$ cat src/rtl/game_pkg.sv
// Shared definitions for the game FSM <-> player executor instruction bus.
package game_pkg;

    localparam logic [3:0] OP_HPY = 4'd1;
    localparam logic [3:0] OP_DPY = 4'd2;
    localparam logic [3:0] OP_IDG = 4'd3;
    localparam logic [3:0] OP_SDG = 4'd4;
    localparam logic [3:0] OP_MOV = 4'd5;
    localparam logic [3:0] OP_SHP = 4'd6;

    localparam logic [1:0] DIR_UP    = 2'd0;
    localparam logic [1:0] DIR_LEFT  = 2'd1;
    localparam logic [1:0] DIR_DOWN  = 2'd2;
    localparam logic [1:0] DIR_RIGHT = 2'd3;

    typedef struct packed {
        logic [3:0] op;
        logic [7:0] arg;
        logic [3:0] pad;
    } instr_t;

    // Ops that are qualified by a startDmg rising edge and acknowledged.
    function automatic logic is_dmg_class(input logic [3:0] op);
        return (op == OP_HPY) || (op == OP_DPY) || (op == OP_IDG) ||
               (op == OP_SDG) || (op == OP_SHP);
    endfunction

endpackage

$ cat src/rtl/player_mover.sv
// Player position registers with repeat-step divider and dodge-box clamping.
module player_mover
    import game_pkg::*;
#(
    parameter int X_MIN    = 220,
    parameter int X_MAX    = 420,
    parameter int Y_MIN    = 240,
    parameter int Y_MAX    = 400,
    parameter int X_START  = 320,
    parameter int Y_START  = 320,
    parameter int MOVE_DIV = 250000
) (
    input  logic       clk,
    input  logic       rst_n,
    input  logic       i_en,
    input  logic [1:0] i_dir,
    output logic [9:0] o_x,
    output logic [9:0] o_y
);

    localparam int CNT_W = (MOVE_DIV > 1) ? $clog2(MOVE_DIV) : 1;

    logic [CNT_W-1:0] r_cnt;
    logic [9:0]       r_x;
    logic [9:0]       r_y;
    logic             w_step;

    // A step lands on the first enabled cycle and then each time the divider wraps.
    assign w_step = i_en && (r_cnt == '0);

    always_ff @(posedge clk) begin
        if (!rst_n) begin
            r_cnt <= '0;
            r_x   <= 10'(X_START);
            r_y   <= 10'(Y_START);
        end else begin
            if (!i_en)
                r_cnt <= '0;
            else if (r_cnt == CNT_W'(MOVE_DIV - 1))
                r_cnt <= '0;
            else
                r_cnt <= r_cnt + 1'b1;

            if (w_step) begin
                case (i_dir)
                    DIR_UP:    if (r_y > 10'(Y_MIN)) r_y <= r_y - 1'b1;
                    DIR_LEFT:  if (r_x > 10'(X_MIN)) r_x <= r_x - 1'b1;
                    DIR_DOWN:  if (r_y < 10'(Y_MAX)) r_y <= r_y + 1'b1;
                    DIR_RIGHT: if (r_x < 10'(X_MAX)) r_x <= r_x + 1'b1;
                endcase
            end
        end
    end

    assign o_x = r_x;
    assign o_y = r_y;

endmodule

$ cat src/rtl/player_executor.sv
// Decodes player instructions from the game FSM; owns HP, immunity and death state.
module player_executor
    import game_pkg::*;
#(
    parameter int MAX_HP       = 100,
    parameter int X_MIN        = 220,
    parameter int X_MAX        = 420,
    parameter int Y_MIN        = 240,
    parameter int Y_MAX        = 400,
    parameter int X_START      = 320,
    parameter int Y_START      = 320,
    parameter int MOVE_DIV     = 250000,
    parameter int INVUL_CYCLES = 25000000
) (
    input  logic        clk,
    input  logic        rst_n,
    input  logic [15:0] playerInstruction,
    input  logic        isMove,
    input  logic        startDmg,
    output logic [9:0]  playerX,
    output logic [9:0]  playerY,
    output logic [7:0]  playerHP,
    output logic        isDeath,
    output logic        invul,
    output logic        dmgAck
);

    localparam int TMR_W = $clog2(INVUL_CYCLES + 1);

    logic             r_start_q;
    logic             r_sticky;
    logic             r_death;
    logic             r_ack;
    logic [7:0]       r_hp;
    logic [TMR_W-1:0] r_timer;

    logic [3:0] w_op;
    logic [7:0] w_arg;
    logic [3:0] w_unused_pad;
    logic       w_edge;
    logic       w_invul;
    logic       w_dpy_hit;
    logic       w_move_en;
    logic [8:0] w_heal;
    logic [7:0] w_hp_next;

    assign {w_op, w_arg, w_unused_pad} = playerInstruction;
    assign w_edge    = startDmg && !r_start_q;
    assign w_invul   = r_sticky || (r_timer != '0);
    assign w_move_en = isMove && (w_op == OP_MOV) && !r_death;
    assign w_heal    = {1'b0, r_hp} + {1'b0, w_arg};

    always_comb begin
        w_hp_next = r_hp;
        w_dpy_hit = 1'b0;
        if (w_edge) begin
            case (w_op)
                OP_HPY: if (!r_death)
                    w_hp_next = (w_heal > 9'(MAX_HP)) ? 8'(MAX_HP) : w_heal[7:0];
                OP_DPY: if (!r_death && !w_invul && (w_arg != 8'd0)) begin
                    w_dpy_hit = 1'b1;
                    w_hp_next = (w_arg >= r_hp) ? 8'd0 : r_hp - w_arg;
                end
                OP_SHP: w_hp_next = (w_arg > 8'(MAX_HP)) ? 8'(MAX_HP) : w_arg;
                default: ;
            endcase
        end
    end

    always_ff @(posedge clk) begin
        if (!rst_n) begin
            r_start_q <= 1'b0;
            r_sticky  <= 1'b0;
            r_death   <= 1'b0;
            r_ack     <= 1'b0;
            r_hp      <= 8'(MAX_HP);
            r_timer   <= '0;
        end else begin
            r_start_q <= startDmg;
            r_hp      <= w_hp_next;
            // While dead only SHP can move HP, so tracking HP==0 gives the sticky behaviour.
            r_death   <= (w_hp_next == 8'd0);
            r_ack     <= w_edge && is_dmg_class(w_op);

            if (w_dpy_hit)
                r_timer <= TMR_W'(INVUL_CYCLES);
            else if (r_timer != '0)
                r_timer <= r_timer - 1'b1;

            if (w_edge && (w_op == OP_IDG))
                r_sticky <= 1'b1;
            else if (w_edge && (w_op == OP_SDG))
                r_sticky <= 1'b0;
        end
    end

    player_mover #(
        .X_MIN    (X_MIN),
        .X_MAX    (X_MAX),
        .Y_MIN    (Y_MIN),
        .Y_MAX    (Y_MAX),
        .X_START  (X_START),
        .Y_START  (Y_START),
        .MOVE_DIV (MOVE_DIV)
    ) u_mover (
        .clk   (clk),
        .rst_n (rst_n),
        .i_en  (w_move_en),
        .i_dir (w_arg[1:0]),
        .o_x   (playerX),
        .o_y   (playerY)
    );

    assign playerHP = r_hp;
    assign isDeath  = r_death;
    assign invul    = w_invul;
    assign dmgAck   = r_ack;

endmodule
$ cat config.mk
export PLATFORM = ihp-sg13g2
export DESIGN_NAME = player_executor
export DESIGN_NICKNAME = d
export VERILOG_FILES = /design/src/rtl/game_pkg.sv /design/src/rtl/player_mover.sv /design/src/rtl/player_executor.sv
export SDC_FILE = /design/constraint.sdc
export NUM_CORES = 1
export LEC_CHECK = 0
export BUFFER_PORTS_ARGS = -buffer_cell sg13g2_buf_2
export CAP_MARGIN = 5
export CELL_PAD_IN_SITES_DETAIL_PLACEMENT = 2
export CELL_PAD_IN_SITES_GLOBAL_PLACEMENT = 2
export CORE_MARGIN = 20
export CORE_UTILIZATION = 35
export DETAILED_ROUTE_END_ITERATION = 16
export PLACE_DENSITY = 0.87
export SETUP_SLACK_MARGIN = 0.05
export SLEW_MARGIN = 40
export SYNTH_ARGS = -nofsm -noshare
export SYNTH_HDL_FRONTEND = slang
export SYNTH_SLANG_ARGS = --single-unit
$ cat constraint.sdc
create_clock -name clk -period 1.9 [get_ports clk]
set_clock_uncertainty 0.1 [all_clocks]
set_input_delay 0.095 -clock clk [delete_from_list [all_inputs] [get_ports clk]]
set_output_delay 0.095 -clock clk [all_outputs]
set_load 0.01 [all_outputs]
$ cat ihp-sg13g2_excerpts/config.mk
# From ihp-sg13g2/config.mk (excerpt)
# A value set with ?= is a default, which the design's own settings replace.
export DONT_USE_CELLS += \
sg13g2_lgcp_1 \
sg13g2_sighold \
sg13g2_slgcp_1 \
sg13g2_dfrbp_2
export IO_PLACER_V ?= Metal2
export IO_PLACER_H ?= Metal3
export CORE_MARGIN ?= 17.5
export PLACE_DENSITY ?= 0.65
export MIN_ROUTING_LAYER    ?= Metal2
export MAX_ROUTING_LAYER    ?= Metal5
$ cat ihp-sg13g2_excerpts/tech.lef
# From ihp-sg13g2/lef/sg13g2_tech.lef (excerpt)
LAYER Metal2
  TYPE ROUTING ;
  DIRECTION VERTICAL ;
  PITCH 0.48 ;
  WIDTH 0.20 ;
END Metal2
LAYER Metal3
  TYPE ROUTING ;
  DIRECTION HORIZONTAL ;
  PITCH 0.42 ;
  WIDTH 0.20 ;
END Metal3
LAYER Metal4
  TYPE ROUTING ;
  DIRECTION VERTICAL ;
  PITCH 0.48 ;
  WIDTH 0.20 ;
END Metal4
LAYER Metal5
  TYPE ROUTING ;
  DIRECTION HORIZONTAL ;
  PITCH 0.42 ;
  WIDTH 0.20 ;
END Metal5
# From ihp-sg13g2/lef/sg13g2_stdcell.lef (excerpt)
SITE CoreSite
  CLASS CORE ;
  SIZE 0.48 BY 3.78 ;
END CoreSite
$ cat ihp-sg13g2_excerpts/setRC.tcl
# From ihp-sg13g2/setRC.tcl (excerpt)
# Resistance in kohm and capacitance in pF, per um of wire. Final timing uses extracted values instead.
set_layer_rc -layer Metal2 -resistance 2.53519E-03 -capacitance 1.69121E-04
set_layer_rc -layer Metal3 -resistance 1.54329E-03 -capacitance 1.82832E-04
set_layer_rc -layer Metal4 -resistance 6.31424E-04 -capacitance 1.66454E-04
set_layer_rc -layer Metal5 -resistance 6.84051E-04 -capacitance 8.57431E-05
set_wire_rc -signal -resistance 2.07259E-03 -capacitance 1.73072E-04
set_wire_rc -clock -resistance 2.48603E-03 -capacitance 1.44812E-04
$ cat ihp-sg13g2_excerpts/cells.lib
/* An excerpt, not the whole library; the values are those that the flow read. It holds, for a
   selection of cell families, the type with the most total area after synthesis. It also covers
   part of the worst setup path after layout. Some of that path's arcs have their delay table, with
   only the index points near the path's slews and loads. Everything else is left out. */
/* ihp-sg13g2/lib/sg13g2_stdcell_typ_1p20V_25C.lib */
library (sg13g2_stdcell_typ_1p20V_25C) {
  delay_model : table_lookup;
  capacitive_load_unit (1,pf);
  leakage_power_unit : "1pW";
  time_unit : "1ns";
  voltage_unit : "1V";
  input_threshold_pct_fall : 50;
  input_threshold_pct_rise : 50;
  nom_temperature : 25;
  nom_voltage : 1.2;
  output_threshold_pct_fall : 50;
  output_threshold_pct_rise : 50;
  slew_lower_threshold_pct_fall : 20;
  slew_lower_threshold_pct_rise : 20;
  slew_upper_threshold_pct_fall : 80;
  slew_upper_threshold_pct_rise : 80;
  operating_conditions (sg13g2_stdcell_typ_1p20V_25C) {
    process : 1;
    temperature : 25;
    voltage : 1.2;
  }
  lu_table_template (TIMING_DELAY_7x7ds1) {
    variable_1 : input_net_transition;
    variable_2 : total_output_net_capacitance;
  }
  cell (sg13g2_a21oi_2) {
    area : 14.5152;
    pin (Y) {
      direction : "output";
      function : "!((A1*A2)+B1)";
      timing () {
        related_pin : "A1";
        timing_sense : negative_unate;
        timing_type : combinational;
        cell_rise (TIMING_DELAY_7x7ds1) {
          index_1 ("0.0186, 0.0966");
          index_2 ("0.001, 0.0468, 0.078");
          values ( \
            "0.0426892, 0.17852, 0.269002", \
            "0.0672979, 0.210893, 0.301835" \
          );
        }
      }
    }
    pin (A1) {
      direction : "input";
      capacitance : 0.00581304;
      rise_capacitance : 0.00575811;
      fall_capacitance : 0.00586796;
    }
    pin (A2) {
      direction : "input";
      capacitance : 0.00608028;
      rise_capacitance : 0.00617136;
      fall_capacitance : 0.0059892;
    }
    pin (B1) {
      direction : "input";
      capacitance : 0.00564011;
      rise_capacitance : 0.00578165;
      fall_capacitance : 0.00549856;
    }
  }
  cell (sg13g2_and4_1) {
    area : 14.5152;
    pin (X) {
      direction : "output";
      function : "(A*B*C*D)";
      timing () {
        related_pin : "B";
        timing_sense : positive_unate;
        timing_type : combinational;
        cell_fall (TIMING_DELAY_7x7ds1) {
          index_1 ("0.0186, 0.0966, 0.174");
          index_2 ("0.001, 0.0234");
          values ( \
            "0.069027, 0.126704", \
            "0.106531, 0.165229", \
            "0.131452, 0.191854" \
          );
        }
      }
    }
    pin (A) {
      direction : "input";
      capacitance : 0.00236977;
      rise_capacitance : 0.0023564;
      fall_capacitance : 0.00238314;
    }
    pin (B) {
      direction : "input";
      capacitance : 0.00249579;
      rise_capacitance : 0.00253026;
      fall_capacitance : 0.00246131;
    }
    pin (C) {
      direction : "input";
      capacitance : 0.00249119;
      rise_capacitance : 0.00253497;
      fall_capacitance : 0.00244741;
    }
    pin (D) {
      direction : "input";
      capacitance : 0.00249915;
      rise_capacitance : 0.00255237;
      fall_capacitance : 0.00244592;
    }
  }
  cell (sg13g2_buf_8) {
    area : 23.5872;
    pin (X) {
      direction : "output";
      function : "A";
      timing () {
        related_pin : "A";
        timing_sense : positive_unate;
        timing_type : combinational;
        cell_rise (TIMING_DELAY_7x7ds1) {
          index_1 ("0.0186, 0.0966");
          index_2 ("0.001, 0.1872");
          values ( \
            "0.0558704, 0.128711", \
            "0.0936785, 0.167695" \
          );
        }
      }
    }
    pin (A) {
      direction : "input";
      capacitance : 0.00856578;
      rise_capacitance : 0.00870885;
      fall_capacitance : 0.00842272;
    }
  }
  cell (sg13g2_dfrbpq_1) {
    area : 48.9888;
    cell_leakage_power : 510.516;
    pin (Q) {
      direction : "output";
      function : "IQ";
    }
    pin (CLK) {
      direction : "input";
      capacitance : 0.00276968;
      rise_capacitance : 0.00296935;
      fall_capacitance : 0.00253673;
    }
    pin (D) {
      direction : "input";
      capacitance : 0.00141962;
      rise_capacitance : 0.00140953;
      fall_capacitance : 0.00142972;
    }
    pin (RESET_B) {
      direction : "input";
      capacitance : 0.00508666;
      rise_capacitance : 0.00509659;
      fall_capacitance : 0.00507838;
    }
    ff (IQ,IQN) {
      clear : "RESET_B'";
      clocked_on : "CLK";
      next_state : "D";
    }
  }
  cell (sg13g2_nand2_1) {
    area : 7.2576;
    cell_leakage_power : 81.2456;
    pin (Y) {
      direction : "output";
      function : "!(A*B)";
    }
    pin (A) {
      direction : "input";
      capacitance : 0.00288593;
      rise_capacitance : 0.00292764;
      fall_capacitance : 0.00284422;
    }
    pin (B) {
      direction : "input";
      capacitance : 0.00297812;
      rise_capacitance : 0.00309603;
      fall_capacitance : 0.0028602;
    }
  }
  cell (sg13g2_nand3_1) {
    area : 9.072;
    pin (Y) {
      direction : "output";
      function : "!(A*B*C)";
      timing () {
        related_pin : "C";
        timing_sense : negative_unate;
        timing_type : combinational;
        cell_rise (TIMING_DELAY_7x7ds1) {
          index_1 ("0.0186, 0.0966, 0.174");
          index_2 ("0.001, 0.0234");
          values ( \
            "0.0313866, 0.0958941", \
            "0.0617536, 0.139592", \
            "0.0792797, 0.175198" \
          );
        }
      }
    }
    pin (A) {
      direction : "input";
      capacitance : 0.00287977;
      rise_capacitance : 0.00291574;
      fall_capacitance : 0.0028438;
    }
    pin (B) {
      direction : "input";
      capacitance : 0.00300949;
      rise_capacitance : 0.00311491;
      fall_capacitance : 0.00290407;
    }
    pin (C) {
      direction : "input";
      capacitance : 0.00297917;
      rise_capacitance : 0.00310025;
      fall_capacitance : 0.00285809;
    }
  }
  cell (sg13g2_nor2_1) {
    area : 7.2576;
    cell_leakage_power : 82.9235;
    pin (Y) {
      direction : "output";
      function : "!(A+B)";
    }
    pin (A) {
      direction : "input";
      capacitance : 0.00304068;
      rise_capacitance : 0.00301218;
      fall_capacitance : 0.00306918;
    }
    pin (B) {
      direction : "input";
      capacitance : 0.00291906;
      rise_capacitance : 0.00299277;
      fall_capacitance : 0.00284534;
    }
  }
  cell (sg13g2_o21ai_1) {
    area : 9.072;
    cell_leakage_power : 126.64;
    pin (Y) {
      direction : "output";
      function : "!((A1+A2)*B1)";
    }
    pin (A1) {
      direction : "input";
      capacitance : 0.00337155;
      rise_capacitance : 0.00346418;
      fall_capacitance : 0.00327892;
    }
    pin (A2) {
      direction : "input";
      capacitance : 0.0033406;
      rise_capacitance : 0.00352754;
      fall_capacitance : 0.00315366;
    }
    pin (B1) {
      direction : "input";
      capacitance : 0.00320963;
      rise_capacitance : 0.00329962;
      fall_capacitance : 0.00311964;
    }
  }
  cell (sg13g2_xor2_1) {
    area : 14.5152;
    cell_leakage_power : 184.817;
    pin (X) {
      direction : "output";
      function : "(A^B)";
    }
    pin (A) {
      direction : "input";
      capacitance : 0.00574527;
      rise_capacitance : 0.00581365;
      fall_capacitance : 0.00567688;
    }
    pin (B) {
      direction : "input";
      capacitance : 0.00513561;
      rise_capacitance : 0.00521677;
      fall_capacitance : 0.00505445;
    }
  }
}
---- The excerpt's cells in the synthesized netlist ----
instances and area
  library cell                   count  area (µm²)
  dfrbpq_1                       75     3674.2
  nor2_1                         95     689.5
  xor2_1                         33     479.0
  o21ai_1                        49     444.5
  nand2_1                        53     384.7
  nand3_1                        28     254.0
  and4_1                         8      116.1
  buf_8                          1      23.6
  types not in the excerpt (23)  346    3439.8
  all cells                      688    9505.3

---- Worst setup path after layout, arc by arc ----
Loads are pin plus wire capacitance. Wire resistance can move a delay away from a plain table lookup.
launch
  path type ............................... register to register
  launch clock arrival .................... 0.3059 ns
arcs
  library cell  pins      edges         input wire delay (ns)  input slew (ns)  load (pF)  arc delay (ns)
  dfrbpq_2      CLK -> Q  rise -> rise  0.0000                 0.0330           0.0174     0.1999
  nand3_1       B -> Y    rise -> fall  0.0004                 0.0480           0.0135     0.1404
  buf_1         A -> X    fall -> fall  0.0002                 0.1341           0.0121     0.1235
  buf_1         A -> X    fall -> fall  0.0003                 0.0486           0.0088     0.0846
  buf_1         A -> X    fall -> fall  0.0002                 0.0367           0.0122     0.0879
  a21oi_2       A1 -> Y   fall -> rise  0.0001                 0.0464           0.0096     0.0773
  buf_1         A -> X    rise -> rise  0.0001                 0.0771           0.0070     0.0925
  nor2_2        A -> Y    rise -> fall  0.0000                 0.0393           0.0110     0.0443
  a221oi_1      B2 -> Y   fall -> rise  0.0002                 0.0307           0.0093     0.1857
  o21ai_1       B1 -> Y   rise -> fall  0.0002                 0.1783           0.0043     0.0827
  nand3_1       C -> Y    fall -> rise  0.0000                 0.0625           0.0179     0.1026
  buf_2         A -> X    rise -> rise  0.0004                 0.0953           0.0265     0.1322
  buf_8         A -> X    rise -> rise  0.0008                 0.0650           0.0139     0.0834
  nand3_1       B -> Y    rise -> fall  0.0003                 0.0226           0.0150     0.1394
  a221oi_1      A1 -> Y   fall -> rise  0.0002                 0.1490           0.0133     0.2607
  o21ai_1       B1 -> Y   rise -> fall  0.0003                 0.2252           0.0162     0.1679
  buf_2         A -> X    fall -> fall  0.0003                 0.1412           0.0103     0.1240
  and4_1        B -> X    fall -> fall  0.0002                 0.0325           0.0026     0.0798
end of the path
  arrival time ............................ 2.5190 ns
  required time ........................... 1.9946 ns
  slack ................................... -0.5244 ns

==> out/metrics.yaml <==
critical_path:
  worstPathRequired_ns: 1.99
  endpoint_kind: "flip-flop"
  path_max_fanout: 3
  slowest_stage: "a221oi_1"
  cpMostUsedCell: "buf_1"
  r2r_setup_slack_ns: -0.52
  crit_type: "reg -> reg"
  critical_path.max_stage_delay_ns: 0.26
  critPathArrivalTime_ns: 2.52
  worstSetupStartpointType: "flip-flop"
  crit_chain: "nand3_1, buf_1, buf_1, buf_1, a21oi_2, buf_1, nor2_2, a221oi_1, o21ai_1, nand3_1, buf_2, buf_8, nand3_1, a221oi_1, o21ai_1, buf_2, and4_1"
finish:
  layout-drive-gt1-share_pct: 19.2
  finalInstanceArea_um2: 13400
  antenna_cells: 0
  nets: 1052
  syn_to_final_growth_pct: 41.2
  fill_cells: 1713
  fin_util_pct: 51.3
timing:
  finalSetupViolations: 17
  drv_fanout: 1
  hold_viol: 0
  period_needed_ns: 2.42
  tightest_slew_ns: 0.385
  rsz0062_at_grt: "true"
  setup_slack_ns: -0.524
  relSlewSlack_pct: 84.6
  drv_slew: 0
  finalCritPeriodShare_pct: 128
  fmax_ghz: 0.412
route:
  ant_nets: 0
  drc: 0
  finalWirelength_mm: 41.7
  routedWlPerCell_um: 39.9
  via_count: 7162
  dr.pass1.iters: 5
  drtIter0Drc: 704
  via_per_inst: 6.86
synth:
  ys_seq_elements: 75
  yosys-top-cells-area: "dfrbpq_1, nor2_1, xor2_1"
  ys_warn_count: 1
  ys_types: 31
  synth_ff_type: "dfrbpq_1"
  netlist.area_leader.share_pct: 38.7
  yosys.area.top_type: "dfrbpq_1"
  yosysSeqAreaShare_pct: 38.7
  syn_area_per_cell_um2: 13.8
  syn_area_um2: 9510
  synthCells: 688
cts:
  cts_num_sinks: 75
  clk_path_buf_depth: 2
  cts_max_level: 4
  clkTransAtPathRegs_ns: 0.03
  clock_latency_ns: 0.31
  clock-root-buffer: "buf_8"
  cts_tree: "built"
  cts_buffers: 17
global_route:
  grt_busiest_layer: "Metal2"
  metal3_usage_pct: 13.9
  grt_use_metal4_pct: 0.600
  track_usage_pct: 11.1
  grt_pass1_vias: 6579
  grt_antenna_before_repair: 0
  grt.overflow.total: 0
  grt_max_degree: 17
  grt_pass1_wl_mm: 52.2
  use_metal2_pct: 32.0
floorplanning:
  core-area_um2: 26100
  ios: 51
  die_w_um: 205
  die_y_um: 205
  rows: 42
  initial_utilization_pct: 36.4
  die_area_um2: 41900
  nWellTaps: 0
hold_path:
  hold_class: "in -> reg"
power:
  p_leak_nw: 854
  irDropWorstVdd_uv: 22600
  powerDensity_nw_per_um2: 439
run_status:
  status: "complete, but fails checks"
  violations: "max-fanout violations, negative setup slack"
placed_design:
  portBuffers: 46
  dpl.hpwl_mm: 21.8
  gp_congestion: 0.507
  place_area_um2: 11300
flow_run:
  drv_cap: 0
[cell usage in the layout (no fill, tap or decap), types with 4 or more instances in the layout]
master	instances
nand2b_1	22
a21oi_1	33
a22oi_1	8
buf_8	9
nor3_1	22
nor3_2	8
nand4_1	7
buf_2	91
buf_1	201
inv_1	36
a21oi_2	7
buf_16	16
dlygate4sd3_1	6
nor4_2	14
xnor2_1	29
nand2_1	44
mux2_1	4
a221oi_1	13
or2_1	17
xor2_1	33
and2_1	16
or4_1	6
tiehi	75
or3_1	5
buf_4	4
nand3b_1	9
and4_1	7
nor2_1	80
nor2_2	15
o21ai_1	49
nor4_1	13
dfrbpq_1	60
and3_1	7
nor2b_1	11
dfrbpq_2	15
nand2_2	9
nand3_1	28
[where the power goes]
part | internal, mW | switching, mW
Sequential | 2.33 | 0.0961
Combinational | 0.596 | 0.883
Clock | 1.32 | 0.663
Total | 4.25 | 1.64
[flip-flops by register name, summed over array words and instances (netlist names)]
name           count
dmgAck             1
isDeath            1
playerHP           8
r_start_q          1
r_sticky           1
r_timer           25
u_mover.o_x       10
u_mover.o_y       10
u_mover.r_cnt     18
[critical path, delay by kind of cell (launching register included)]
kind	cells	cell delay (ns)
AOI/OAI and AO/OA	5	0.78
and+or+nand+nor	5	0.50
DFF	1	0.20
buffers and inverters	7	0.71
[worst paths after layout]
kind	from	endpoint	cells after the start
worst max-delay path	playerHP[1]	isDeath	17
worst min-delay path	playerInstruction[13]	r_sticky	4
worst max register to register	playerHP[1]	isDeath	17
worst min register to register	r_timer[2]	r_timer[2]	2
[cell usage after synthesis, drive strengths merged, types with 23 or more instances]
| master | instances |
|---|---|
| nor3 | 30 |
| a21oi | 40 |
| nor4 | 27 |
| xnor2 | 29 |
| dfrbpq | 75 |
| nand3 | 28 |
| nand2b | 23 |
| nand2 | 53 |
| xor2 | 33 |
| buf | 50 |
| nor2 | 95 |
| inv | 33 |
| o21ai | 49 |
[cell families (layout without fill, tap and decap cells)]
kind of cell	after synthesis	count (layout)	synth area share, %
AO/OA/AOI/OAI	115	115	12.1
XOR/XNOR	62	62	9.47
buffers and inverters	83	365	6.22
flip-flops	75	75	38.7
multiplexers	4	4	0.764
other	1	75	0.0764
AND/OR/NAND/NOR	348	348	32.8
[layout make-up]
type	instances	area [um^2]	share of cell area, %
Clock inverter	5	27.2	0.203
Timing Repair Buffer	301	2560	19.1
Multi-Input combinational cell	529	5590	41.6
Clock buffer	26	815	6.07
Inverter	33	183	1.37
Sequential cell	75	3700	27.6
Tie cell	75	544	4.06
[stage by stage]
| stage | cells | TNS (ns) | setup slack [ns] | hold WS [ns] | power (mW) |
|---|---|---|---|---|---|
| final | 1044 | -3.36 | -0.524 | 0.0952 | 5.89 |
| after global routing | 1044 | -6.90 | -0.621 | 0.0776 | 6.07 |
| after CTS | 986 | -0.490 | -0.161 | 0.0218 | 5.44 |
| after detailed placement | 916 | -0.847 | -0.234 | 0.162 | 3.36 |
| after global placement | 916 | -0.271 | -0.117 | 0.158 | 3.27 |
| after floorplan | 762 | -0.0529 | -0.0529 | 0.0815 | 3.00 |
[routing by layer]
layer / wire, um / up-vias
Metal5: 15 / -
Metal4: 4500 / 6
Metal3: 14600 / 512
Metal2: 22500 / 3608
Metal1: - / 3036
[repair_timing]
item | 4_1_cts | 5_1_grt
setup buffers | 36 | 76
resized for setup | 34 | 78
hold endpoints to repair | 8 | 0
hold buffers | 6 | 0
gates cloned | 0 | 0
setup endpoints to repair | 24 | 47
pin swaps | 36 | 55
(Power assumes the default switching activity.)
